## src/rtl/wm_embed_if.sv

```systemverilog
// wm_embed_if: bundle of the wm_embed stream and watermark-memory signals.
//   Upstream pixel stream : i_valid, o_ready, i_pix (plus i_bypass when
//                           WM_EMBED_BYPASS_EN is defined)
//   wm_mem side           : o_wm_rea (read strobe), i_wm_data, o_wm_done
//   Downstream stream     : o_valid, i_ready, o_pix, o_last
// Signal names keep the embedder's point of view (i_* driven into the block,
// o_* driven by it). Modport slave is the embedder; master is its environment.
interface wm_embed_if #(
  parameter int DOP   = 4,
  parameter int PIX_W = 8
);
  logic                 i_valid;
  logic                 o_ready;
  logic [DOP*PIX_W-1:0] i_pix;
`ifdef WM_EMBED_BYPASS_EN
  logic                 i_bypass;
`endif
  logic                 o_wm_rea;
  logic [DOP-1:0]       i_wm_data;
  logic                 o_wm_done;
  logic                 o_valid;
  logic                 i_ready;
  logic [DOP*PIX_W-1:0] o_pix;
  logic                 o_last;

  modport slave (
`ifdef WM_EMBED_BYPASS_EN
    input  i_bypass,
`endif
    input  i_valid, i_pix, i_wm_data, i_ready,
    output o_ready, o_wm_rea, o_wm_done, o_valid, o_pix, o_last
  );

  modport master (
`ifdef WM_EMBED_BYPASS_EN
    output i_bypass,
`endif
    output i_valid, i_pix, i_wm_data, i_ready,
    input  o_ready, o_wm_rea, o_wm_done, o_valid, o_pix, o_last
  );
endinterface

```

## src/rtl/wm_embed.sv

```systemverilog
// wm_embed: pixel-stream watermark embedder downstream of wm_mem.
// Each accepted beat of DOP pixel lanes issues one read strobe to wm_mem; the
// beat travels through a WM_LAT-deep tagged delay line so it meets its
// watermark slice, then the LSB of every lane is replaced by the matching
// watermark bit and the result is pushed into a small output FIFO.
//
// Ports:
//   clk  - sole clock, rising edge
//   rst  - asynchronous, active-high reset
//   bus  - wm_embed_if.slave (input stream, wm_mem strobe/data/done,
//          output stream with o_last on the final beat of a frame)
//
// Handshake: a beat moves on a channel in every cycle where its valid and
// ready are both high at the rising edge. o_ready depends only on internal
// state (never on i_valid); o_valid/o_pix/o_last hold stable while
// o_valid && !i_ready.
//
// Optional feature: define WM_EMBED_BYPASS_EN to add i_bypass; a beat
// accepted with i_bypass=1 leaves the block unmodified (its wm_mem strobe is
// still issued so the watermark sequence stays aligned).
module wm_embed #(
  parameter int DOP         = 4,
  parameter int PIX_W       = 8,
  parameter int FRAME_BEATS = 10016,
  parameter int WM_LAT      = 2,
  parameter int OBUF_DEPTH  = 4
) (
  input logic     clk,
  input logic     rst,
  wm_embed_if.slave bus
);

  localparam int PIX_BUS_W = DOP * PIX_W;
  localparam int CNT_W     = $clog2(FRAME_BEATS);
  localparam int PTR_W     = (OBUF_DEPTH > 1) ? $clog2(OBUF_DEPTH) : 1;
  localparam int OCC_W     = $clog2(OBUF_DEPTH + 1);
  localparam int INF_W     = $clog2(WM_LAT + 1);

  typedef struct packed {
    logic                 vld;
    logic                 last;
    logic                 byp;
    logic [PIX_BUS_W-1:0] pix;
  } tag_t;

  tag_t [WM_LAT-1:0]                sr_q, sr_d;
  logic [CNT_W-1:0]                 beat_cnt_q, beat_cnt_d;
  logic                             done_hold_q, done_hold_d;
  logic                             done_q, done_d;
  logic [OBUF_DEPTH-1:0][PIX_BUS_W:0] mem_q, mem_d;
  logic [PTR_W-1:0]                 wr_ptr_q, wr_ptr_d;
  logic [PTR_W-1:0]                 rd_ptr_q, rd_ptr_d;
  logic [OCC_W-1:0]                 cnt_q, cnt_d;

  logic [INF_W-1:0]                 inflight;
  logic                             ready;
  logic                             acc;
  logic                             is_last;
  logic                             byp_in;
  tag_t                             head_tag;
  logic                             wr_en;
  logic [PIX_BUS_W-1:0]             wr_pix;
  logic                             pop;

  function automatic logic [PTR_W-1:0] ptr_inc(input logic [PTR_W-1:0] p);
    return (p == PTR_W'(OBUF_DEPTH - 1)) ? '0 : p + PTR_W'(1);
  endfunction

`ifdef WM_EMBED_BYPASS_EN
  assign byp_in = bus.i_bypass;
`else
  assign byp_in = 1'b0;
`endif

  // Credit: every beat in the delay line already owns a buffer slot because
  // the buffer write cannot be stalled once its watermark data arrives.
  always_comb begin
    inflight = '0;
    for (int i = 0; i < WM_LAT; i++) begin
      inflight = inflight + INF_W'(sr_q[i].vld);
    end
    ready   = !rst && !done_hold_q &&
              ((int'(cnt_q) + int'(inflight)) < OBUF_DEPTH);
    acc     = bus.i_valid && ready;
    is_last = (beat_cnt_q == CNT_W'(FRAME_BEATS - 1));
  end

  // Tagged delay line, aligned with the wm_mem read latency.
  always_comb begin
    sr_d        = sr_q;
    sr_d[0].vld  = acc;
    sr_d[0].last = acc && is_last;
    sr_d[0].byp  = byp_in;
    sr_d[0].pix  = bus.i_pix;
    for (int i = 1; i < WM_LAT; i++) begin
      sr_d[i] = sr_q[i-1];
    end
  end

  // Embedding: the LSB of lane k sits at bit k*PIX_W of the bus.
  always_comb begin
    head_tag = sr_q[WM_LAT-1];
    wr_en    = head_tag.vld;
    wr_pix   = head_tag.pix;
    if (!head_tag.byp) begin
      for (int k = 0; k < DOP; k++) begin
        wr_pix[k*PIX_W] = bus.i_wm_data[k];
      end
    end
  end

  // Output FIFO. Pop only sees registered occupancy, so a beat written into
  // an empty buffer is presented one cycle later.
  always_comb begin
    pop      = (cnt_q != '0) && bus.i_ready;
    mem_d    = mem_q;
    if (wr_en) begin
      mem_d[wr_ptr_q] = {head_tag.last, wr_pix};
    end
    wr_ptr_d = wr_en ? ptr_inc(wr_ptr_q) : wr_ptr_q;
    rd_ptr_d = pop   ? ptr_inc(rd_ptr_q) : rd_ptr_q;
    cnt_d    = cnt_q;
    if (wr_en && !pop) begin
      cnt_d = cnt_q + OCC_W'(1);
    end else if (!wr_en && pop) begin
      cnt_d = cnt_q - OCC_W'(1);
    end
  end

  // Frame tracking. done_hold blocks new accepts from the last accept of a
  // frame through the o_wm_done cycle, so wm_mem rewinds before the next
  // frame's first strobe.
  always_comb begin
    beat_cnt_d = beat_cnt_q;
    if (acc) begin
      beat_cnt_d = is_last ? '0 : beat_cnt_q + CNT_W'(1);
    end
    done_d      = wr_en && head_tag.last;
    done_hold_d = done_hold_q;
    if (done_q) begin
      done_hold_d = 1'b0;
    end else if (acc && is_last) begin
      done_hold_d = 1'b1;
    end
  end

  always_ff @(posedge clk or posedge rst) begin
    if (rst) begin
      sr_q        <= '0;
      beat_cnt_q  <= '0;
      done_hold_q <= 1'b0;
      done_q      <= 1'b0;
      mem_q       <= '0;
      wr_ptr_q    <= '0;
      rd_ptr_q    <= '0;
      cnt_q       <= '0;
    end else begin
      sr_q        <= sr_d;
      beat_cnt_q  <= beat_cnt_d;
      done_hold_q <= done_hold_d;
      done_q      <= done_d;
      mem_q       <= mem_d;
      wr_ptr_q    <= wr_ptr_d;
      rd_ptr_q    <= rd_ptr_d;
      cnt_q       <= cnt_d;
    end
  end

  assign bus.o_ready   = ready;
  assign bus.o_wm_rea  = acc;
  assign bus.o_wm_done = done_q;
  assign bus.o_valid   = (cnt_q != '0);
  assign bus.o_pix     = mem_q[rd_ptr_q][PIX_BUS_W-1:0];
  assign bus.o_last    = mem_q[rd_ptr_q][PIX_BUS_W];

endmodule
```

## src/flat_wrapper.sv

```systemverilog
// flat-port wrapper written by rule: the top's interface ports become plain ports
module wm_embed_flat 
#(
  parameter int DOP         = 4,
  parameter int PIX_W       = 8,
  parameter int FRAME_BEATS = 10016,
  parameter int WM_LAT      = 2,
  parameter int OBUF_DEPTH  = 4
)
  (clk, rst, bus_i_valid, bus_i_pix, bus_i_wm_data, bus_i_ready, bus_o_ready, bus_o_wm_rea, bus_o_wm_done, bus_o_valid, bus_o_pix, bus_o_last);
  wm_embed_if #(.DOP(DOP), .PIX_W(PIX_W)) bus_i ();
  input logic clk;
  input logic rst;
  input wire logic [$bits(bus_i.i_valid)-1:0] bus_i_valid;
  input wire logic [$bits(bus_i.i_pix)-1:0] bus_i_pix;
  input wire logic [$bits(bus_i.i_wm_data)-1:0] bus_i_wm_data;
  input wire logic [$bits(bus_i.i_ready)-1:0] bus_i_ready;
  output wire logic [$bits(bus_i.o_ready)-1:0] bus_o_ready;
  output wire logic [$bits(bus_i.o_wm_rea)-1:0] bus_o_wm_rea;
  output wire logic [$bits(bus_i.o_wm_done)-1:0] bus_o_wm_done;
  output wire logic [$bits(bus_i.o_valid)-1:0] bus_o_valid;
  output wire logic [$bits(bus_i.o_pix)-1:0] bus_o_pix;
  output wire logic [$bits(bus_i.o_last)-1:0] bus_o_last;
  assign bus_i.i_valid = bus_i_valid;
  assign bus_i.i_pix = bus_i_pix;
  assign bus_i.i_wm_data = bus_i_wm_data;
  assign bus_i.i_ready = bus_i_ready;
  assign bus_o_ready = bus_i.o_ready;
  assign bus_o_wm_rea = bus_i.o_wm_rea;
  assign bus_o_wm_done = bus_i.o_wm_done;
  assign bus_o_valid = bus_i.o_valid;
  assign bus_o_pix = bus_i.o_pix;
  assign bus_o_last = bus_i.o_last;
  wm_embed #(.DOP(DOP), .PIX_W(PIX_W), .FRAME_BEATS(FRAME_BEATS), .WM_LAT(WM_LAT), .OBUF_DEPTH(OBUF_DEPTH)) u_core (.clk(clk), .rst(rst), .bus(bus_i));
endmodule
```

## config.mk

```make
export PLATFORM = ihp-sg13g2
export DESIGN_NAME = wm_embed_flat
export DESIGN_NICKNAME = d
export VERILOG_FILES = /design/src/rtl/wm_embed_if.sv /design/src/rtl/wm_embed.sv /design/src/flat_wrapper.sv
export SDC_FILE = /design/constraint.sdc
export NUM_CORES = 1
export LEC_CHECK = 0
export ABC_AREA = 1
export BUFFER_PORTS_ARGS = -buffer_cell sg13g2_buf_2
export CORE_MARGIN = 35
export CORE_UTILIZATION = 45
export CTS_BUF_LIST = sg13g2_buf_8 sg13g2_buf_16
export CTS_CLUSTER_DIAMETER = 200
export DETAILED_ROUTE_END_ITERATION = 12
export PLACE_DENSITY = 0.74
export RECOVER_POWER = 25
export SETUP_SLACK_MARGIN = 0.4
export SLEW_MARGIN = 20
export SYNTH_ARGS = -nofsm -noshare
export SYNTH_HDL_FRONTEND = slang
export SYNTH_SLANG_ARGS = --single-unit
export TNS_END_PERCENT = 10
```

## constraint.sdc

```tcl
create_clock -name clk -period 12.2 [get_ports clk]
set_clock_uncertainty 0.15 [all_clocks]
set_input_delay 2.44 -clock clk [delete_from_list [all_inputs] [get_ports clk]]
set_output_delay 2.44 -clock clk [all_outputs]
set_load 0.02 [all_outputs]
```

==> results.ini, run 1 <==
[yosys]
mappedNetlistArea_um2=15700
synth-warning-count=1
ys_types=26
syn_area_per_cell_um2=18.7
syn_nets=878
syn-instance-count=838
yosysSeqAreaShare=0.672
ys_ff_latch=215

[final_layout]
post-route-cell-area_um2=18000
antenna_cells=0
fill_cells=1804
layout-drive-gt1-share=0.117
area_delta_synth_final_pct=15.1
final_core_util=0.534
finish.net_count=1031

[die]
start_util=0.464
num_rows=48
die_area_um2=65800
chipHeight_um=257
core-area_um2=33800
taps=0
ioPinCount=77
die_x_um=257

[power_and_ir_drop]
power_density_nw_per_um2=98.2
ir_worst_vdd_mv=4.31
p_leak_nw=1100

[timing]
rsz0062_at_grt=false
fin_hold_ws_ns=0.0394
max_freq_ghz=0.174
setup_viol=0
fin_ws_ns=6.46
finalHoldViolCount=0
fin_crit_sh=0.470
slew_violations=0
tightest_slew_ns=0.385
drv_fanout=0
setup_tns_ns=0
period_needed_ns=5.74
relSlewSlack=0.846

[detailed_routing]
drt_iter0_drc=173
ant_nets=0
dr.pass1.iters=4
drc_errors=0
vias=5969
wl_um=25800
routedWlPerCell_um=26.0
vias_per_cell=6.02

[place]
place_hpwl_um=19300
globalplace.congestion=0.505
place_ws_ns=6.44
place_area_um2=16600
port_buffers=72

[worst_setup_path]
critical_path.max_stage_delay_ns=0.31
path_cells=buf_2 > nor3_1 > nand3_1 > inv_4 > buf_2
crit_top_cell=buf_2
cp-start-kind=input port
end_kind=primary output
arrival_ns=3.15
crit_required_ns=9.61
crit_type=input port to primary output
path_buf_inv=3
crit_family=simple AND/OR/NAND/NOR gates
slowest_stage=nand3_1
path_max_fanout=5

[global_routing]
grt_use_total=0.0506
grt_pass1_vias=6257
grt_max_degree=9
antenna_found_initial=0
grt.overflow.total=0
grt_pass1_wl_um=40200

[clocking]
cts-root-buf=buf_8
cts_hold_buf=0
clk_latency_ns=0.30
post_cts_resized=0
clkTransAtPathRegs_ns=0.03
cts_made_buffers=32
cts_max_path_buffers=3
clock_sinks=215
cts_setup_buffers=0
cts_max_level=2
cts_tree=built

[status]
status=completed

[flow_run]
cap_violations=0

[hold_path]
hold_path.class=flip-flop to flip-flop

==> placed cells by master, fill, tap and decap left out <==
| cell type | n |
|---|---|
| buf_16 | 28 |
| nor2b_2 | 1 |
| nor2_2 | 3 |
| nand2b_1 | 1 |
| inv_4 | 1 |
| and2_1 | 2 |
| a22oi_1 | 33 |
| inv_1 | 53 |
| nor3_2 | 1 |
| nand2_1 | 218 |
| nand4_1 | 1 |
| nor2b_1 | 7 |
| nand3_1 | 8 |
| xor2_1 | 3 |
| buf_8 | 5 |
| a21o_1 | 1 |
| nor2_1 | 9 |
| a21oi_1 | 70 |
| buf_1 | 101 |
| nand2_2 | 3 |
| buf_2 | 72 |
| and3_1 | 1 |
| dfrbpq_1 | 215 |
| inv_2 | 2 |
| xnor2_1 | 9 |
| nor3_1 | 6 |
| o21ai_1 | 137 |
==> synth_stat cells <==
cell type | count | area share
nand2_2 | 3 | 0.0021
a22oi_1 | 33 | 0.023
xnor2_1 | 9 | 0.0083
inv_4 | 1 | 0.00069
nor2b_1 | 7 | 0.0041
nand2b_1 | 1 | 0.00058
inv_2 | 3 | 0.0014
nand2_1 | 218 | 0.10
nor2b_2 | 1 | 0.00081
and2_1 | 2 | 0.0012
buf_8 | 1 | 0.0015
nor3_1 | 6 | 0.0035
and3_1 | 1 | 0.00081
a21oi_1 | 70 | 0.041
nor3_2 | 1 | 0.0010
xor2_1 | 3 | 0.0028
nand3_1 | 8 | 0.0046
buf_4 | 1 | 0.00093
a21o_1 | 1 | 0.00081
buf_1 | 52 | 0.024
nand4_1 | 1 | 0.00069
nor2_1 | 9 | 0.0042
o21ai_1 | 137 | 0.079
dfrbpq_1 | 215 | 0.67
nor2_2 | 3 | 0.0021
inv_1 | 51 | 0.018
==> sequential cells by signal, indices dropped and copies added (netlist names), 2 cells and up <==
register and flops:
u_core.beat_cnt_q 14, u_core.cnt_q 3, u_core.head_tag 29, u_core.mem_q 132
u_core.rd_ptr_q 2, u_core.sr_d 30, u_core.wr_ptr_q 2
==> per-layer routing <==
layer	wire [um]	GRT usage
Metal5	0	0
Metal4	295	0
Metal3	11600	0.0837
Metal2	13900	0.123
==> kinds of logic after synthesis <==
family	count (synthesis)	synth area share
AO/OA/AOI/OAI	241	0.144
XOR/XNOR	12	0.0111
buffers and inverters	109	0.0463
flip-flops	215	0.672
AND/OR/NAND/NOR	261	0.127
==> worst paths after layout <==
kind,startpoint,slack [ns],cells past startpoint,endpoint
max,rst,6.46,5,bus_o_wm_rea
min,u_core.sr_d[41],0.04,0,u_core.head_tag[6]
max reg2reg,u_core.wr_en,10.46,9,u_core.mem_q[83]
min reg2reg,u_core.sr_d[41],0.04,0,u_core.head_tag[6]
max in group asynchronous,rst,7.78,10,u_core.mem_q[10]
min in group asynchronous,rst,2.28,2,u_core.beat_cnt_q[7]
==> report_power, final <==
part           internal (W)  total (W)  switching [W]
clock network      0.000362   0.000552       0.000190
logic             0.0000785   0.000249       0.000170
registers          0.000961   0.000969     0.00000848
==> stage by stage <==
stage | total power (W) | instances
after CTS | 0.00179 | 991
after global routing | 0.00183 | 991
after detailed placement | 0.00123 | 957
after global placement | 0.00123 | 957
after floorplan | 0.00114 | 838
final | 0.00177 | 991
==> layout make-up <==
| type | count | area, um2 | share of cell area |
|---|---|---|---|
| Clock buffer | 33 | 1390 | 0.0770 |
| Multi-Input combinational cell | 514 | 4410 | 0.244 |
| Timing Repair Buffer | 173 | 1390 | 0.0769 |
| Clock inverter | 1 | 5.44 | 0.000302 |
| Inverter | 55 | 308 | 0.0171 |
| Sequential cell | 215 | 10500 | 0.584 |
(Power assumes the default switching activity.)
==> run 2, diff against run 1 <==
==> constraint.sdc (replaced) <==
create_clock -name clk -period 5.4 [get_ports clk]
set_clock_uncertainty 0.15 [all_clocks]
set_input_delay 1.08 -clock clk [delete_from_list [all_inputs] [get_ports clk]]
set_output_delay 1.08 -clock clk [all_outputs]
set_load 0.02 [all_outputs]
==> run 2 against run 1 <==
Net effect: first-iteration DRC count up 41%; critical endpoint unchanged; highest routed layer unchanged; setup slack worse by 4.1 ns; final area about the same; hold slack better by 0.0018 ns; critical path depth unchanged.
==> results.ini, run 2 (synthesis gave the netlist of run 1 again) <==
[status]
status=completed

[global_routing]
grt_max_degree=9  ; unchanged
grt_pass1_vias=6387  ; +2.1%
gr-usage-metal3=0.0878  ; +0.00410
grt_use_total=0.0531  ; +0.00242
gr-usage-metal4=0.000195  ; +0.000195
use_metal2=0.128  ; +0.00553
grt_pass1_wl_um=42100  ; +4.7%
grt.busiest_layer=Metal2
grt.overflow.total=0  ; unchanged
antenna_found_initial=0  ; unchanged

[place]
globalplace.congestion=0.498  ; -1.4%
port_buffers=72  ; unchanged
place_hpwl_um=19800  ; +2.8%

[die]
chipHeight_um=257  ; unchanged
ioPinCount=77  ; unchanged
num_rows=48  ; unchanged
start_util=0.464  ; unchanged
die_x_um=257  ; unchanged
taps=0  ; unchanged
core-area_um2=33800  ; unchanged
die_area_um2=65800  ; unchanged

[detailed_routing]
drc_errors=0  ; unchanged
dr.pass1.iters=4  ; unchanged
vias=6087  ; +2.0%
ant_nets=0  ; unchanged
wl_um=26600  ; +3.3%
routedWlPerCell_um=26.8  ; +3.2%
drt_iter0_drc=244  ; +41%
vias_per_cell=6.14  ; +1.9%

[power_and_ir_drop]
swShare=0.211  ; +0.00260
p_sw_w=0.000846  ; +130%
p_leak_nw=1100  ; -0.51%
ir_worst_vdd_mv=4.74  ; +9.9%
seqPwrFrac=0.546  ; about the same
power_density_nw_per_um2=222  ; +130%
clockPowerShare=0.312  ; about the same
p_int_w=0.00317  ; +130%
pwr-share-comb=0.142  ; about the same

[timing]
setup_tns_ns=0  ; unchanged
setup_viol=0  ; unchanged
rsz0062_at_grt=false
slew_violations=0  ; unchanged
period_needed_ns=3.01
tightest_slew_ns=0.318  ; -0.0670 ns
fin_crit_sh=0.558
fin_hold_ws_ns=0.0412  ; +0.00184 ns
max_freq_ghz=0.332
relSlewSlack=0.873  ; +0.0267
finalHoldViolCount=0  ; unchanged
drv_fanout=0  ; unchanged

[clocking]
cts_max_path_buffers=3  ; unchanged
clkTransAtPathRegs_ns=0.03  ; about the same
cts_made_buffers=32  ; unchanged
cts_tree=built
cts_setup_buffers=0  ; unchanged
clk_latency_ns=0.30  ; about the same
cts_max_level=2  ; unchanged
clock_sinks=215  ; unchanged
cts-root-buf=buf_8
post_cts_resized=0  ; unchanged
cts_hold_buf=0  ; unchanged

[worst_setup_path]
slowest_stage=nand3_1
reg2reg_to=u_core.mem_q[74]
rrSetupSlack_ns=3.58  ; -6.88 ns
r2r_start=u_core.wr_en
crit_family=simple AND/OR/NAND/NOR gates
crit_type=input port to primary output
cp-start-kind=input port
arrival_ns=1.78  ; -1.37 ns
path_buf_inv=3  ; unchanged
critical_path.max_stage_delay_ns=0.31  ; about the same
path_max_fanout=5  ; unchanged
path_cells=buf_1 > nor3_1 > nand3_1 > inv_4 > buf_2
reg2regPathDepth=8  ; -1
crit_required_ns=4.17  ; -5.44 ns
end_kind=primary output

[final_layout]
final_cell_mix=nand2_1 (218), dfrbpq_1 (215), o21ai_1 (137)
finish.net_count=1032  ; +0.097%
fill_cells=1814  ; +0.55%
area_delta_synth_final_pct=15.1  ; about the same
layout-drive-gt1-share=0.115  ; -0.00213
antenna_cells=0  ; unchanged
largest_reg_flops=132  ; unchanged
final_common_cell=nand2_1
top_register=u_core.mem_q

[hold_path]
min_from=u_core.sr_d[65]
min_to=u_core.head_tag[30]
whs_path_depth=0  ; unchanged
hold_path.class=flip-flop to flip-flop

[flow_run]
cap_violations=0  ; unchanged

[run 2: cell count changes in the layout (fill, tap and decap cells not counted), sizes merged]
cell  delta
buf      +1
[run 2: worst register-to-register path, stage delays in order (launching register included)]
cell and delay, ns:
dfrbpq_1 0.22, inv_1 0.13, nor2_1 0.11, nand2_1 0.22, buf_1 0.20, buf_1 0.17
buf_1 0.19, buf_1 0.19, o21ai_1 0.11
[run 2: final cells by class]
type | instances | area [um2] | area share
repair buffers | 174 | 1390 | 0.0771
inverters | 55 | 308 | 0.0171
clock inverters | 1 | 5.44 | 0.000302
clock buffers | 33 | 1390 | 0.0770
multi-input cells | 514 | 4410 | 0.244
flip-flops and latches | 215 | 10500 | 0.584
[run 2: through the flow]
stage               cells  cell area [um2]  power, W  setup WS, ns   util
CTS                   992            18000   0.00405          2.39  0.534
detailed placement    958            16600   0.00279          2.39  0.493
floorplan             838            15700   0.00255          2.12      -
global placement      958            16600   0.00279          2.39  0.493
global route          992            18000   0.00415          2.31  0.534
finish                992            18000   0.00401          2.39  0.534
[run 2: power groups by stage]
stage	clock network (W)	logic, W	registers (W)
6_report	0.00125	0.000570	0.00219
5_1_grt	0.00132	0.000640	0.00219
4_1_cts	0.00127	0.000591	0.00219
3_5_place_dp	0	0.000585	0.00221
3_3_place_gp	0	0.000581	0.00221
2_1_floorplan	0	0.000348	0.00220
[run 2: how the worst max path moves through the flow]
stage               start  slack, ns  cells after the start              endpoint
detailed placement    rst       2.39                      5          bus_o_wm_rea
finish                rst       2.39                      5          bus_o_wm_rea
CTS                   rst       2.39                      5          bus_o_wm_rea
global placement      rst       2.39                      5          bus_o_wm_rea
global route          rst       2.31                      5          bus_o_wm_rea
floorplan             rst       2.12                      1  u_core.beat_cnt_q[0]
[run 2: layer usage]
| layer | vias to the layer above | wire length (um) |
|---|---|---|
| Metal4 | 0 | 354 |
| Metal5 | - | 0 |
| Metal3 | 83 | 12100 |
| Metal1 | 3253 | - |
| Metal2 | 2751 | 14200 |
